**src/rtl/fetch_pkg.sv**
```systemverilog
// Shared types and constants for the instruction-fetch sequencer.
package fetch_pkg;

    typedef enum logic [1:0] {
        ST_IDLE  = 2'd0,
        ST_REQ   = 2'd1,
        ST_DRAIN = 2'd2,
        ST_VALID = 2'd3
    } fetch_state_e;

    localparam int          INSTR_BYTES          = 4;
    localparam logic [31:0] DEFAULT_RESET_VECTOR = 32'h0000_1000;

endpackage

```
**src/rtl/fetch_ctrl_if.sv**
```systemverilog
// Redirect, instruction-memory and decode handshakes of the fetch sequencer.
interface fetch_ctrl_if #(
    parameter int WIDTH = 32
);
    logic             redirect_valid;
    logic [WIDTH-1:0] redirect_pc;
    logic [WIDTH-1:0] redirect_imm;
    logic             imem_req;
    logic [WIDTH-1:0] imem_addr;
    logic             imem_ack;
    logic [31:0]      imem_rdata;
    logic             inst_valid;
    logic [31:0]      inst_data;
    logic [WIDTH-1:0] inst_pc;
    logic             inst_ready;

    modport master (
        input  redirect_valid, redirect_pc, redirect_imm,
        output imem_req, imem_addr,
        input  imem_ack, imem_rdata,
        output inst_valid, inst_data, inst_pc,
        input  inst_ready
    );

    modport slave (
        output redirect_valid, redirect_pc, redirect_imm,
        input  imem_req, imem_addr,
        output imem_ack, imem_rdata,
        input  inst_valid, inst_data, inst_pc,
        output inst_ready
    );
endinterface

```
**src/rtl/fetch_pc_next.sv**
```systemverilog
// Next-PC select (sequential advance vs redirect target) and the pc_q register.
module fetch_pc_next
    import fetch_pkg::*;
#(
    parameter int               WIDTH        = 32,
    parameter logic [WIDTH-1:0] RESET_VECTOR = WIDTH'(DEFAULT_RESET_VECTOR)
) (
    input  logic             clk,
    input  logic             rst,
    input  logic             redirect_i,
    input  logic [WIDTH-1:0] redirect_pc_i,
    input  logic [WIDTH-1:0] redirect_imm_i,
    input  logic             advance_i,
    output logic [WIDTH-1:0] target_o,
    output logic [WIDTH-1:0] pc_o
);
    logic [WIDTH-1:0] pc_q;
    logic [WIDTH-1:0] pc_d;

    // Both sums wrap modulo 2^WIDTH; the immediate's sign falls out of two's complement.
    assign target_o = redirect_pc_i + redirect_imm_i;

    always_comb begin
        pc_d = pc_q;
        if (redirect_i) begin
            pc_d = target_o;
        end else if (advance_i) begin
            pc_d = pc_q + WIDTH'(INSTR_BYTES);
        end
    end

    always_ff @(posedge clk) begin
        if (rst) begin
            pc_q <= RESET_VECTOR;
        end else begin
            pc_q <= pc_d;
        end
    end

    assign pc_o = pc_q;
endmodule

```
**src/rtl/fetch_ctrl.sv**
```systemverilog
// Fetch sequencer: owns the PC, drives the req/ack instruction memory and
// presents instructions to decode, discarding fetches made stale by redirects.
module fetch_ctrl
    import fetch_pkg::*;
#(
    parameter int               WIDTH        = 32,
    parameter logic [WIDTH-1:0] RESET_VECTOR = WIDTH'(DEFAULT_RESET_VECTOR)
) (
    input  logic         clk,
    input  logic         rst,
    fetch_ctrl_if.master ctrl_io
);
    fetch_state_e     state_q, state_d;
    logic [WIDTH-1:0] req_addr_q, req_addr_d;
    logic [31:0]      inst_data_q, inst_data_d;
    logic [WIDTH-1:0] inst_pc_q, inst_pc_d;
    logic [WIDTH-1:0] pc_q;
    logic [WIDTH-1:0] target;
    logic             advance;

    // In REQ pc_q always equals req_addr_q, so advancing pc_q yields req_addr_q + 4.
    assign advance = (state_q == ST_REQ) && ctrl_io.imem_ack && !ctrl_io.redirect_valid;

    fetch_pc_next #(
        .WIDTH        (WIDTH),
        .RESET_VECTOR (RESET_VECTOR)
    ) u_pc_next (
        .clk            (clk),
        .rst            (rst),
        .redirect_i     (ctrl_io.redirect_valid),
        .redirect_pc_i  (ctrl_io.redirect_pc),
        .redirect_imm_i (ctrl_io.redirect_imm),
        .advance_i      (advance),
        .target_o       (target),
        .pc_o           (pc_q)
    );

    always_comb begin
        state_d     = state_q;
        req_addr_d  = req_addr_q;
        inst_data_d = inst_data_q;
        inst_pc_d   = inst_pc_q;
        unique case (state_q)
            ST_IDLE: begin
                state_d    = ST_REQ;
                req_addr_d = ctrl_io.redirect_valid ? target : pc_q;
            end
            ST_REQ: begin
                if (ctrl_io.imem_ack) begin
                    if (ctrl_io.redirect_valid) begin
                        req_addr_d = target;
                    end else begin
                        inst_data_d = ctrl_io.imem_rdata;
                        inst_pc_d   = req_addr_q;
                        state_d     = ST_VALID;
                    end
                end else if (ctrl_io.redirect_valid) begin
                    // The request cannot be withdrawn; wait for its ack and drop it.
                    state_d = ST_DRAIN;
                end
            end
            ST_DRAIN: begin
                if (ctrl_io.imem_ack) begin
                    req_addr_d = ctrl_io.redirect_valid ? target : pc_q;
                    state_d    = ST_REQ;
                end
            end
            ST_VALID: begin
                if (ctrl_io.redirect_valid) begin
                    req_addr_d = target;
                    state_d    = ST_REQ;
                end else if (ctrl_io.inst_ready) begin
                    req_addr_d = pc_q;
                    state_d    = ST_REQ;
                end
            end
            default: state_d = ST_IDLE;
        endcase
    end

    always_ff @(posedge clk) begin
        if (rst) begin
            state_q     <= ST_IDLE;
            req_addr_q  <= '0;
            inst_data_q <= '0;
            inst_pc_q   <= '0;
        end else begin
            state_q     <= state_d;
            req_addr_q  <= req_addr_d;
            inst_data_q <= inst_data_d;
            inst_pc_q   <= inst_pc_d;
        end
    end

    assign ctrl_io.imem_req   = (state_q == ST_REQ) || (state_q == ST_DRAIN);
    assign ctrl_io.imem_addr  = req_addr_q;
    assign ctrl_io.inst_valid = (state_q == ST_VALID);
    assign ctrl_io.inst_data  = inst_data_q;
    assign ctrl_io.inst_pc    = inst_pc_q;
endmodule

```
**src/flat_wrapper.sv**
```systemverilog
// flat-port wrapper written by rule: the top's interface ports become plain ports
module fetch_ctrl_flat import fetch_pkg::*;
#(
    parameter int               WIDTH        = 32,
    parameter logic [WIDTH-1:0] RESET_VECTOR = WIDTH'(DEFAULT_RESET_VECTOR)
)
  (clk, rst, ctrl_io_redirect_valid, ctrl_io_redirect_pc, ctrl_io_redirect_imm, ctrl_io_imem_req, ctrl_io_imem_addr, ctrl_io_imem_ack, ctrl_io_imem_rdata, ctrl_io_inst_valid, ctrl_io_inst_data, ctrl_io_inst_pc, ctrl_io_inst_ready);
  fetch_ctrl_if #(.WIDTH(WIDTH)) ctrl_io_i ();
  input  logic clk;
  input  logic rst;
  input wire logic [$bits(ctrl_io_i.redirect_valid)-1:0] ctrl_io_redirect_valid;
  input wire logic [$bits(ctrl_io_i.redirect_pc)-1:0] ctrl_io_redirect_pc;
  input wire logic [$bits(ctrl_io_i.redirect_imm)-1:0] ctrl_io_redirect_imm;
  output wire logic [$bits(ctrl_io_i.imem_req)-1:0] ctrl_io_imem_req;
  output wire logic [$bits(ctrl_io_i.imem_addr)-1:0] ctrl_io_imem_addr;
  input wire logic [$bits(ctrl_io_i.imem_ack)-1:0] ctrl_io_imem_ack;
  input wire logic [$bits(ctrl_io_i.imem_rdata)-1:0] ctrl_io_imem_rdata;
  output wire logic [$bits(ctrl_io_i.inst_valid)-1:0] ctrl_io_inst_valid;
  output wire logic [$bits(ctrl_io_i.inst_data)-1:0] ctrl_io_inst_data;
  output wire logic [$bits(ctrl_io_i.inst_pc)-1:0] ctrl_io_inst_pc;
  input wire logic [$bits(ctrl_io_i.inst_ready)-1:0] ctrl_io_inst_ready;
  assign ctrl_io_i.redirect_valid = ctrl_io_redirect_valid;
  assign ctrl_io_i.redirect_pc = ctrl_io_redirect_pc;
  assign ctrl_io_i.redirect_imm = ctrl_io_redirect_imm;
  assign ctrl_io_imem_req = ctrl_io_i.imem_req;
  assign ctrl_io_imem_addr = ctrl_io_i.imem_addr;
  assign ctrl_io_i.imem_ack = ctrl_io_imem_ack;
  assign ctrl_io_i.imem_rdata = ctrl_io_imem_rdata;
  assign ctrl_io_inst_valid = ctrl_io_i.inst_valid;
  assign ctrl_io_inst_data = ctrl_io_i.inst_data;
  assign ctrl_io_inst_pc = ctrl_io_i.inst_pc;
  assign ctrl_io_i.inst_ready = ctrl_io_inst_ready;
  fetch_ctrl #(.WIDTH(WIDTH), .RESET_VECTOR(RESET_VECTOR)) u_core (.clk(clk), .rst(rst), .ctrl_io(ctrl_io_i));
endmodule
```
**config.mk**
```make
export PLATFORM = ihp-sg13g2
export DESIGN_NAME = fetch_ctrl_flat
export DESIGN_NICKNAME = d
export VERILOG_FILES = /design/src/rtl/fetch_pkg.sv /design/src/rtl/fetch_ctrl_if.sv /design/src/rtl/fetch_pc_next.sv /design/src/rtl/fetch_ctrl.sv /design/src/flat_wrapper.sv
export SDC_FILE = /design/constraint.sdc
export NUM_CORES = 1
export LEC_CHECK = 0
export ABC_AREA = 0
export BUFFER_PORTS_ARGS = -buffer_cell sg13g2_buf_1
export CAP_MARGIN = 5
export CORE_ASPECT_RATIO = 0.6
export CORE_MARGIN = 20
export CORE_UTILIZATION = 51
export DETAILED_ROUTE_END_ITERATION = 10
export GPL_TIMING_DRIVEN = 0
export PLACE_DENSITY = 0.83
export SYNTH_ARGS = -nofsm -noshare
export SYNTH_HDL_FRONTEND = slang
export SYNTH_SLANG_ARGS = --single-unit
```
**constraint.sdc**
```tcl
create_clock -name clk -period 1.85 [get_ports clk]
set_clock_uncertainty 0.1 [all_clocks]
set_input_delay 0.2775 -clock clk [delete_from_list [all_inputs] [get_ports clk]]
set_output_delay 0.2775 -clock clk [all_outputs]
set_load 0.01 [all_outputs]
```
After elaboration in Yosys (flattened, before gate mapping)
Index checks and enable logic that the tools add are counted.
{"block": "word_totals", "ff_bits": 130, "wordCells": 42}
{"block": "op_classes", "add_sub_neg": 2, "eq_ne": 9, "n_mux": 16, "n_bitwise": 1, "reduce_logical": 9}
{"op": "two-way mux 32 bit", "n": 8}
{"op": "case mux 32 bit (4 select lines)", "n": 1}
{"op": "adder 32 x 3 -> 32 bit (second input constant)", "n": 1}
{"op": "adder 32 bit", "n": 1}
{"op": "two-way mux 2 bit", "n": 6}
{"op": "case mux 2 bit (4 select lines)", "n": 1}
{"op": "AND reduction 4 bit", "n": 2}
{"op": "!= test 2 bit (second input constant)", "n": 3}
{"op": "!= test 3 bit (second input constant)", "n": 2}
{"op": "equality test 2 bit (second input constant)", "n": 2}
{"op": "!= test 3 x 2 -> 1 bit (second input constant)", "n": 1}
{"op": "AND reduction 3 bit", "n": 1}
{"op": "equality test 2 x 1 -> 1 bit (second input constant)", "n": 1}
{"op": "logical AND 1 bit", "n": 2}
{"op": "zero test 2 bit", "n": 1}
{"op": "nonzero test 2 bit", "n": 1}
{"op": "zero test 1 bit", "n": 1}
{"op": "logical OR 1 bit", "n": 1}
{"op": "inverter 1 bit", "n": 1}

Logic depth before layout (Yosys ltp)
Gate-level depths: netlist of the first run.
{"block": "depth", "word_depth": 5, "mapped_depth": 13, "ltp_nobuf": 10}

Modules after synthesis
Synthesis of the first run repeated with hierarchy kept, for this count alone.
{"block": "unflattened", "hier_cells": 1081, "area_unflattened_um2": 16396.4}
{"mod": "fetch_ctrl", "n_inst": 1, "cells_each": 527, "area_each_um2": 9721.5, "seq_area_each_um2": 4800.9}
{"mod": "fetch_pc_next", "n_inst": 1, "cells_each": 554, "area_each_um2": 6674.8, "seq_area_each_um2": 1567.6}

Worst setup path before layout of the first run
No wires, ideal clock.
{"block": "synth_path", "path_type": "input-to-reg", "start": "in ctrl_io_redirect_pc[14]", "end": "reg u_core.req_addr_q[18], in the netlist u_core.ctrl_io.imem_addr[18]", "t_arrival_ns": 1.599, "t_required_ns": 1.624, "setup_slack_ns": 0.025, "path_stages": 12, "cell_sequence": "buf_2 a21o_1 o21ai_1 and4_1 and2_1 buf_2 a21oi_1 o21ai_1 a21oi_1 o21ai_1 mux2_1 a21oi_1"}
{"block": "synth_via", "elab_chain_cells": 4, "word_cells_on_any_way": 7}
{"element": "from (decl)", "line": "flat_wrapper.sv:12", "source": "input wire logic [$bits(ctrl_io_i.redirect_pc)-1:0] ctrl_io_redirect_pc;"}
{"element": "adder 32 bit (*)", "line": "fetch_pc_next.sv:21", "source": "assign target_o = redirect_pc_i + redirect_imm_i;"}
{"element": "two-way mux 32 bit, on equally long branches", "line": "fetch_ctrl.sv:46, fetch_ctrl.sv:64, fetch_ctrl.sv:50"}
{"element": "two-way mux 32 bit, on equally long branches", "line": "fetch_ctrl.sv:63, fetch_ctrl.sv:49"}
{"element": "case mux 32 bit (4 select lines) (*)", "line": "fetch_ctrl.sv:43", "source": "unique case (state_q)"}
{"element": "to (signal assigned)", "line": "fetch_ctrl.sv:89", "source": "req_addr_q <= req_addr_d;"}
{"element": "to (decl)", "line": "fetch_ctrl.sv:14", "source": "logic [WIDTH-1:0] req_addr_q, req_addr_d;"}
Every way passes the cells marked *; elsewhere a longest branch is shown, timed or not. The select of a mux whose other input is x is not followed.
A chain may end at the register's enable or synchronous reset.

Worst setup path in the final report of the first run
{"block": "layout_path", "start": "reg u_core.state_q[1]", "end": "reg u_core.u_pc_next.pc_q[24], in the netlist u_core.u_pc_next.pc_o[24]"}
{"block": "layout_via", "elab_chain_cells": 4}
{"element": "from (decl)", "line": "fetch_ctrl.sv:13", "source": "fetch_state_e state_q, state_d;"}
{"element": "from (signal assigned)", "line": "fetch_ctrl.sv:88", "source": "state_q <= state_d;"}
{"element": "equality test 2 x 1 -> 1 bit", "line": "fetch_ctrl.sv:22", "source": "assign advance = (state_q == ST_REQ) && ctrl_io.imem_ack && !ctrl_io.redirect_valid;"}
{"element": "logical AND 1 bit (2 in series)", "line": "fetch_ctrl.sv:22"}
{"element": "nonzero test 2 bit (no line)"}
{"element": "to (signal assigned)", "line": "fetch_pc_next.sv:36", "source": "pc_q <= pc_d;"}
{"element": "to (decl)", "line": "fetch_pc_next.sv:17", "source": "logic [WIDTH-1:0] pc_q;"}
No other way between the ends.

==> results of run 1 <==
==> synthesized netlist by cell type <==
master,n
a21o_1,13
nand3_1,34
or4_1,3
and3_1,10
nand4_1,10
nor4_1,3
dlygate4sd2_1,1
a22oi_1,9
nor2_1,99
a21oi_1,150
nor4_2,2
buf_2,18
tiehi,1
or3_1,2
xnor2_1,61
buf_4,6
and4_1,5
a221oi_1,6
nand2_1,212
nor2b_1,7
mux2_2,1
a21oi_2,3
nor3_1,30
mux2_1,11
buf_1,63
nand2b_1,16
nor2b_2,1
dfrbpq_1,130
or2_1,15
and2_1,21
nand3b_1,4
inv_1,23
nor3_2,3
xor2_1,29
o21ai_1,86
==> worst paths after layout <==
path         slack [ns]                                   endpoint                                      start
max                0.05     u_core.u_pc_next.pc_o[24]$_SDFFE_PP0P_             u_core.state_q[1]$_SDFFE_PP0P_
max reg2reg        0.05     u_core.u_pc_next.pc_o[24]$_SDFFE_PP0P_             u_core.state_q[1]$_SDFFE_PP0P_
min reg2reg        0.19  u_core.ctrl_io.inst_data[30]$_SDFFE_PP0P_  u_core.ctrl_io.inst_data[30]$_SDFFE_PP0P_
min                0.06             u_core.state_q[0]$_SDFFE_PP0P_                           ctrl_io_imem_ack
==> metrics by stage <==
| step | cell area [um^2] | hold slack (ns) |
|---|---|---|
| global route | 20100 | 0.0722 |
| CTS | 19900 | 0.0421 |
| global placement | 17400 | 0.184 |
| finish | 20100 | 0.0607 |
| detailed placement | 17800 | 0.186 |
| floorplan | 16200 | 0.197 |
==> cell type report <==
class,instances,share of cell area [%]
Multi-Input combinational cell,846,40.0
Sequential cell,130,31.7
Timing Repair Buffer,281,12.0
Clock buffer,49,7.48
Tie cell,130,4.69
Buffer,86,3.55
Inverter,23,0.631
Clock inverter,2,0.0541
==> cell families (layout without fill, tap and decap cells) <==
kind of cell,after synthesis,after routing,synth area share (%)
AND/OR/NAND/NOR,477,477,25.9
XOR/XNOR,90,90,8.58
multiplexers,12,12,1.44
flip-flops,130,130,41.8
buffers and inverters,111,441,5.57
other,1,130,0.0477
AO/OA/AOI/OAI,267,267,16.6
==> critical path, delay by kind of cell, from the launching register on <==
family / cells / cell delay [ns]
AOI/OAI and AO/OA: 1 / 0.10
xor gates and xnor gates: 1 / 0.11
buffers and inverters: 1 / 0.12
DFF: 1 / 0.17
and+or+nand+nor: 7 / 1.08
==> power by group <==
group / internal, W / switching [W] / total (W)
sequential: 0.00406 / 0.000112 / 0.00417
combinational: 0.000494 / 0.000725 / 0.00122
clock: 0.00256 / 0.00108 / 0.00364
total: 0.00711 / 0.00192 / 0.00903
==> sequential cells by signal, indices dropped and copies added, names as in the netlist <==
name	flops
u_core.state_q	2
u_core.ctrl_io.imem_addr	32
u_core.ctrl_io.inst_data	32
u_core.ctrl_io.inst_pc	32
u_core.u_pc_next.pc_o	32
==> layer usage <==
layer   track usage [%]  wire length (um)  up-vias
Metal2             28.5             21000     3958
Metal1                -                 -     4530
Metal5                0                42        -
Metal3             18.9             18200      294
Metal4          0.00946              1430        6
==> what timing repair did <==
item,CTS,global route
pin swaps,2,30
hold endpoints to repair,32,0
setup buffers,4,19
hold buffers,32,0
endpoints found under the setup margin,63,73
cloned,0,0
gates resized for setup,9,35
==> results.yml, run 1 <==
global_route:
  overflow: 0
  grt_pass1_vias: 8646
  antenna_found_initial: 0
  grt_usage_pct: 11.6
  grt_pass1_wl_um: 61700
  grt_max_degree: 17
floorplanning:
  initial_core_util_pct: 53.2
  taps: 0
  ios: 199
  dieHeight_um: 174
  die_w_um: 263
  dieArea_um2: 45700
  core_um2: 28600
  row_count: 34
worst_setup_path:
  reg2regPathDepth: 10
  worstPathArrival_ns: 1.94
  critical_path_class: "reg2reg"
  worstPathRequired_ns: 2.00
  crit_path_max_incr_delay_ns: 0.27
  path_cells: "buf_1 > nor2b_2 > and2_1 > and2_1 > nand2_1 > nor2_1 > nand3_1 > xnor2_1 > o21ai_1 > nor2_1"
  start_kind: "flip-flop"
  critPathCaptureType: "flip-flop"
  crit_slowest_cell: "and2_1"
  crit_fanout: 6
clock_tree:
  cts_root_buffer: "buf_8"
  clk_latency_ns: 0.37
  cts_tree: "built"
  cts_sinks: 130
  numCtsBuffers: 49
  htree_num_levels: 5
  clockBufferDepth: 3
  clk_pin_slew_worst_paths_ns: 0.03
sta:
  tns_ns: 0
  worst_pin_slew_ns: 0.290
  finalHoldViolCount: 0
  final.min_clock_period_ns: 1.80
  final_max_slew_viol_count: 0
  drv_fanout: 1
  setup_violations: 0
  post-route-period-util_pct: 97.2
  layout_setup_ws_ns: 0.0518
  relSlewSlack_pct: 88.4
  fmax_mhz: 556
routing:
  route.detailed.drc: 0
  drtIter0Drc: 418
  wl_per_cell_um: 26.3
  vias: 8788
  routed_wl_um: 40800
  drt-pass1-iter-count: 4
  postRouteAntennaNets: 0
  vias_per_cell: 5.68
power_and_ir_drop:
  finalPower_w: 0.00903
  p_per_area_nw_per_um2: 449
  power.leakage_nw: 648
  ir_worst_vdd_uv: 10100
synth:
  ys_seq_elements: 130
  yosysWarningCount: 1
  synth-seq-area-share_pct: 41.8
  synth_top_area_share_pct: 41.8
  synthTopCellsByArea: "dfrbpq_1 (42%), nand2_1 (10%), a21oi_1 (8.9%), xnor2_1 (5.8%), o21ai_1 (5.1%)"
  netlist_area_um2: 15200
  avgSynthCellArea_um2: 14.0
  synthCells: 1088
  synth_area_leader_cell: "dfrbpq_1"
  yosysUniqueCellTypes: 35
run_status:
  status: "complete, but fails checks"
  failed_checks: "fanout limit"
finish:
  stdcell_count: 1547
  antennaDiodeCount: 0
  area_growth_pct: 32.1
  seq_area_um2: 6370
  multiInputGateArea_um2: 8040
  final_util_pct: 70.3
  mostFrequentLayoutCell: "buf_1"
  drive_above_1_share_pct: 8.34
  layout_common_cells: "buf_1 (277), nand2_1 (210), a21oi_1 (150), tiehi (130), dfrbpq_1 (127)"
  fillCellCount: 1439
  final_nets: 1648
placement:
  dpl.cell_count: 1443
  hpwl_um: 32600
  place_ws_ns: -0.467
  port_buffers: 174
  gp_congestion: 0.548
hold_path:
  holdPathStages: 3
  hold_path_class: "in2reg"
flow_run:
  drv_cap: 0
Power figures use the tool's default switching activity.
==> run 2: changes to the inputs <==
--- a/config.mk
+++ b/config.mk
@@ -10,10 +10,11 @@
 export CAP_MARGIN = 5
 export CORE_ASPECT_RATIO = 0.6
 export CORE_MARGIN = 20
-export CORE_UTILIZATION = 51
+export CORE_UTILIZATION = 52
+export CTS_BUF_LIST = sg13g2_buf_2
 export DETAILED_ROUTE_END_ITERATION = 10
 export GPL_TIMING_DRIVEN = 0
-export PLACE_DENSITY = 0.83
+export PLACE_DENSITY = 0.84
 export SYNTH_ARGS = -nofsm -noshare
 export SYNTH_HDL_FRONTEND = slang
 export SYNTH_SLANG_ARGS = --single-unit
==> run 2 against run 1 <==
The flow still finishes with violations (fanout limit). Critical path depth increased by 1. Register-to-register slack about the same. Wire length decreased by 0.61%. Global-route usage about the same. Fmax about the same. Worst hold slack improved by 0.024 ns. Via count decreased by 1.5%. Flip-flop and latch count unchanged. Combinational power about the same. Core utilization decreased by 3.4 points. Critical path type unchanged. Largest power group unchanged. Highest routed layer unchanged.
==> results.yml, run 2 (synthesis gave the netlist of run 1 again) <==
finish:
  mostFrequentLayoutCell: "buf_1"
  area_growth_pct: 24.4
  stdcell_count: 1531
  drive_above_1_share_pct: 7.64
  final_nets: 1632
  antennaDiodeCount: 0
  layout_common_cells: "buf_1 (269), nand2_1 (211), a21oi_1 (150), dfrbpq_1 (130), tiehi (130)"
  final_area_um2: 18900
sta:
  relSlewSlack_pct: 89.4
  drv_fanout: 1
  fmax_mhz: 556
  hold_slack_ns: 0.0844
  worst_pin_slew_ns: 0.265
  finalHoldViolCount: 0
  rsz0062_at_grt: "true"
  post-route-period-util_pct: 97.2
  setup_violations: 0
  final.min_clock_period_ns: 1.80
  final_max_slew_viol_count: 0
  layout_setup_ws_ns: 0.0524
global_route:
  grt_pass1_wl_um: 60300
  grt_pass1_vias: 8593
  grt_usage_pct: 11.6
  overflow: 0
  antenna_found_initial: 0
  grt_max_degree: 17
hold_path:
  hold_path_class: "in2reg"
  hp-start: "ctrl_io_redirect_pc[20]"
  hold_path_end: "u_core.u_pc_next.pc_o[21]$_SDFFE_PP0P_"
  holdPathStages: 4
placement:
  dpl-instance-area_um2: 17800
  gp_congestion: 0.546
  hpwl_um: 32800
  port_buffers: 174
  dpl.cell_count: 1443
  place_ws_ns: -0.389
clock_tree:
  htree_num_levels: 5
  numCtsBuffers: 49
  cts_root_buffer: "buf_2"
  cts_tree: "built"
  cts_sinks: 130
  clk_pin_slew_worst_paths_ns: 0.06
  clk_latency_ns: 0.44
  clockBufferDepth: 3
worst_setup_path:
  worstPathRequired_ns: 2.09
  critPathCaptureType: "flip-flop"
  crit_fanout: 6
  start_kind: "flip-flop"
  reg2regPathDepth: 11
  worstPathArrival_ns: 2.03
  rrSetupSlack_ns: 0.05
  critical_path_class: "reg2reg"
  rr_endpoint: "u_core.u_pc_next.pc_o[17]$_SDFFE_PP0P_"
  crit-reg2reg-launch: "u_core.state_q[1]$_SDFFE_PP0P_"
power_and_ir_drop:
  ir_worst_vdd_uv: 9330
  finalPower_w: 0.00661
  power.leakage_nw: 659
  p_per_area_nw_per_um2: 349
routing:
  wl_metal4_um: 1830
  drtIter0Drc: 319
  wl_per_cell_um: 26.5
  drt-pass1-iter-count: 4
  routed_wl_um: 40500
  vias_per_cell: 5.65
  route.detailed.drc: 0
  vias: 8653
  route.metal3.wl_um: 18300
  postRouteAntennaNets: 0
  wl_metal2_um: 20300
floorplanning:
  core_um2: 28300
  dieArea_um2: 45000
  row_count: 34
  ios: 199
  dieHeight_um: 173
  initial_core_util_pct: 53.8
  taps: 0
  die_w_um: 261
flow_run:
  drv_cap: 0
run_status:
  failed_checks: "fanout limit"
  status: "complete, but fails checks"
==> run 2: how the worst max path moves through the flow <==
stage / start / to / slack (ns)
2_1_floorplan: ctrl_io_redirect_pc[14] / u_core.ctrl_io.imem_addr[18]$_SDFFE_PP0P_ / 0.03
4_1_cts: ctrl_io_redirect_pc[8] / u_core.ctrl_io.imem_addr[29]$_SDFFE_PP0P_ / 0.005
5_1_grt: u_core.state_q[1]$_SDFFE_PP0P_ / u_core.u_pc_next.pc_o[17]$_SDFFE_PP0P_ / -0.04
3_3_place_gp: ctrl_io_redirect_pc[1] / u_core.ctrl_io.imem_addr[29]$_SDFFE_PP0P_ / -0.39
3_5_place_dp: ctrl_io_redirect_pc[8] / u_core.ctrl_io.imem_addr[29]$_SDFFE_PP0P_ / -0.39
6_report: u_core.state_q[1]$_SDFFE_PP0P_ / u_core.u_pc_next.pc_o[17]$_SDFFE_PP0P_ / 0.05
==> run 2: power breakdown <==
| group | internal [W] | total (W) | switching [W] |
|---|---|---|---|
| logic | 0.000484 | 0.00120 | 0.000717 |
| clock network | 0.000523 | 0.00127 | 0.000744 |
| registers | 0.00403 | 0.00414 | 0.000111 |
==> run 2: metrics by stage <==
| step | utilization, % | setup TNS (ns) |
|---|---|---|
| final | 66.9 | 0 |
| after CTS | 66.5 | 0 |
| after global routing | 66.9 | -0.0491 |
| after global placement | 61.5 | -6.49 |
| after floorplan | - | 0 |
| after detailed placement | 62.9 | -11.37 |
==> run 2: timing repair <==
action | in CTS | in global routing
endpoints found under the hold margin | 33 | 0
hold buffers | 33 | 0
setup endpoints to repair | 58 | 73
gates resized for setup | 13 | 21
setup buffers | 0 | 5
pin swaps | 0 | 6
==> run 2: final cells by class <==
type                       count  area [um^2]
clock inverter                 2         10.9
buffer                        87          720
timing repair buffer         264         2280
sequential                   130         6370
inverter                      23          125
multi-input combinational    846         8050
tie                          130          943
fill                        1525         9380
clock buffer                  49          445
==> run 2: worst max-delay path: stages (launching register included) <==
cell and delay [ns]:
dfrbpq_1 0.18, buf_1 0.12, nor2b_2 0.13, nand2_2 0.16
nor2_1 0.13, nand2_1 0.18, nor2_2 0.15, nand2b_1 0.13
nor3_1 0.14, xnor2_1 0.12, nand2b_1 0.07, and3_1 0.09
==> run 2: layer usage <==
layer	global-route usage, %	part of all wire, %	up-vias
Metal5	0	0.089	-
Metal4	0.200	4.5	6
Metal3	19.0	45	271
Metal2	28.4	50	3899
Metal1	-	-	4477
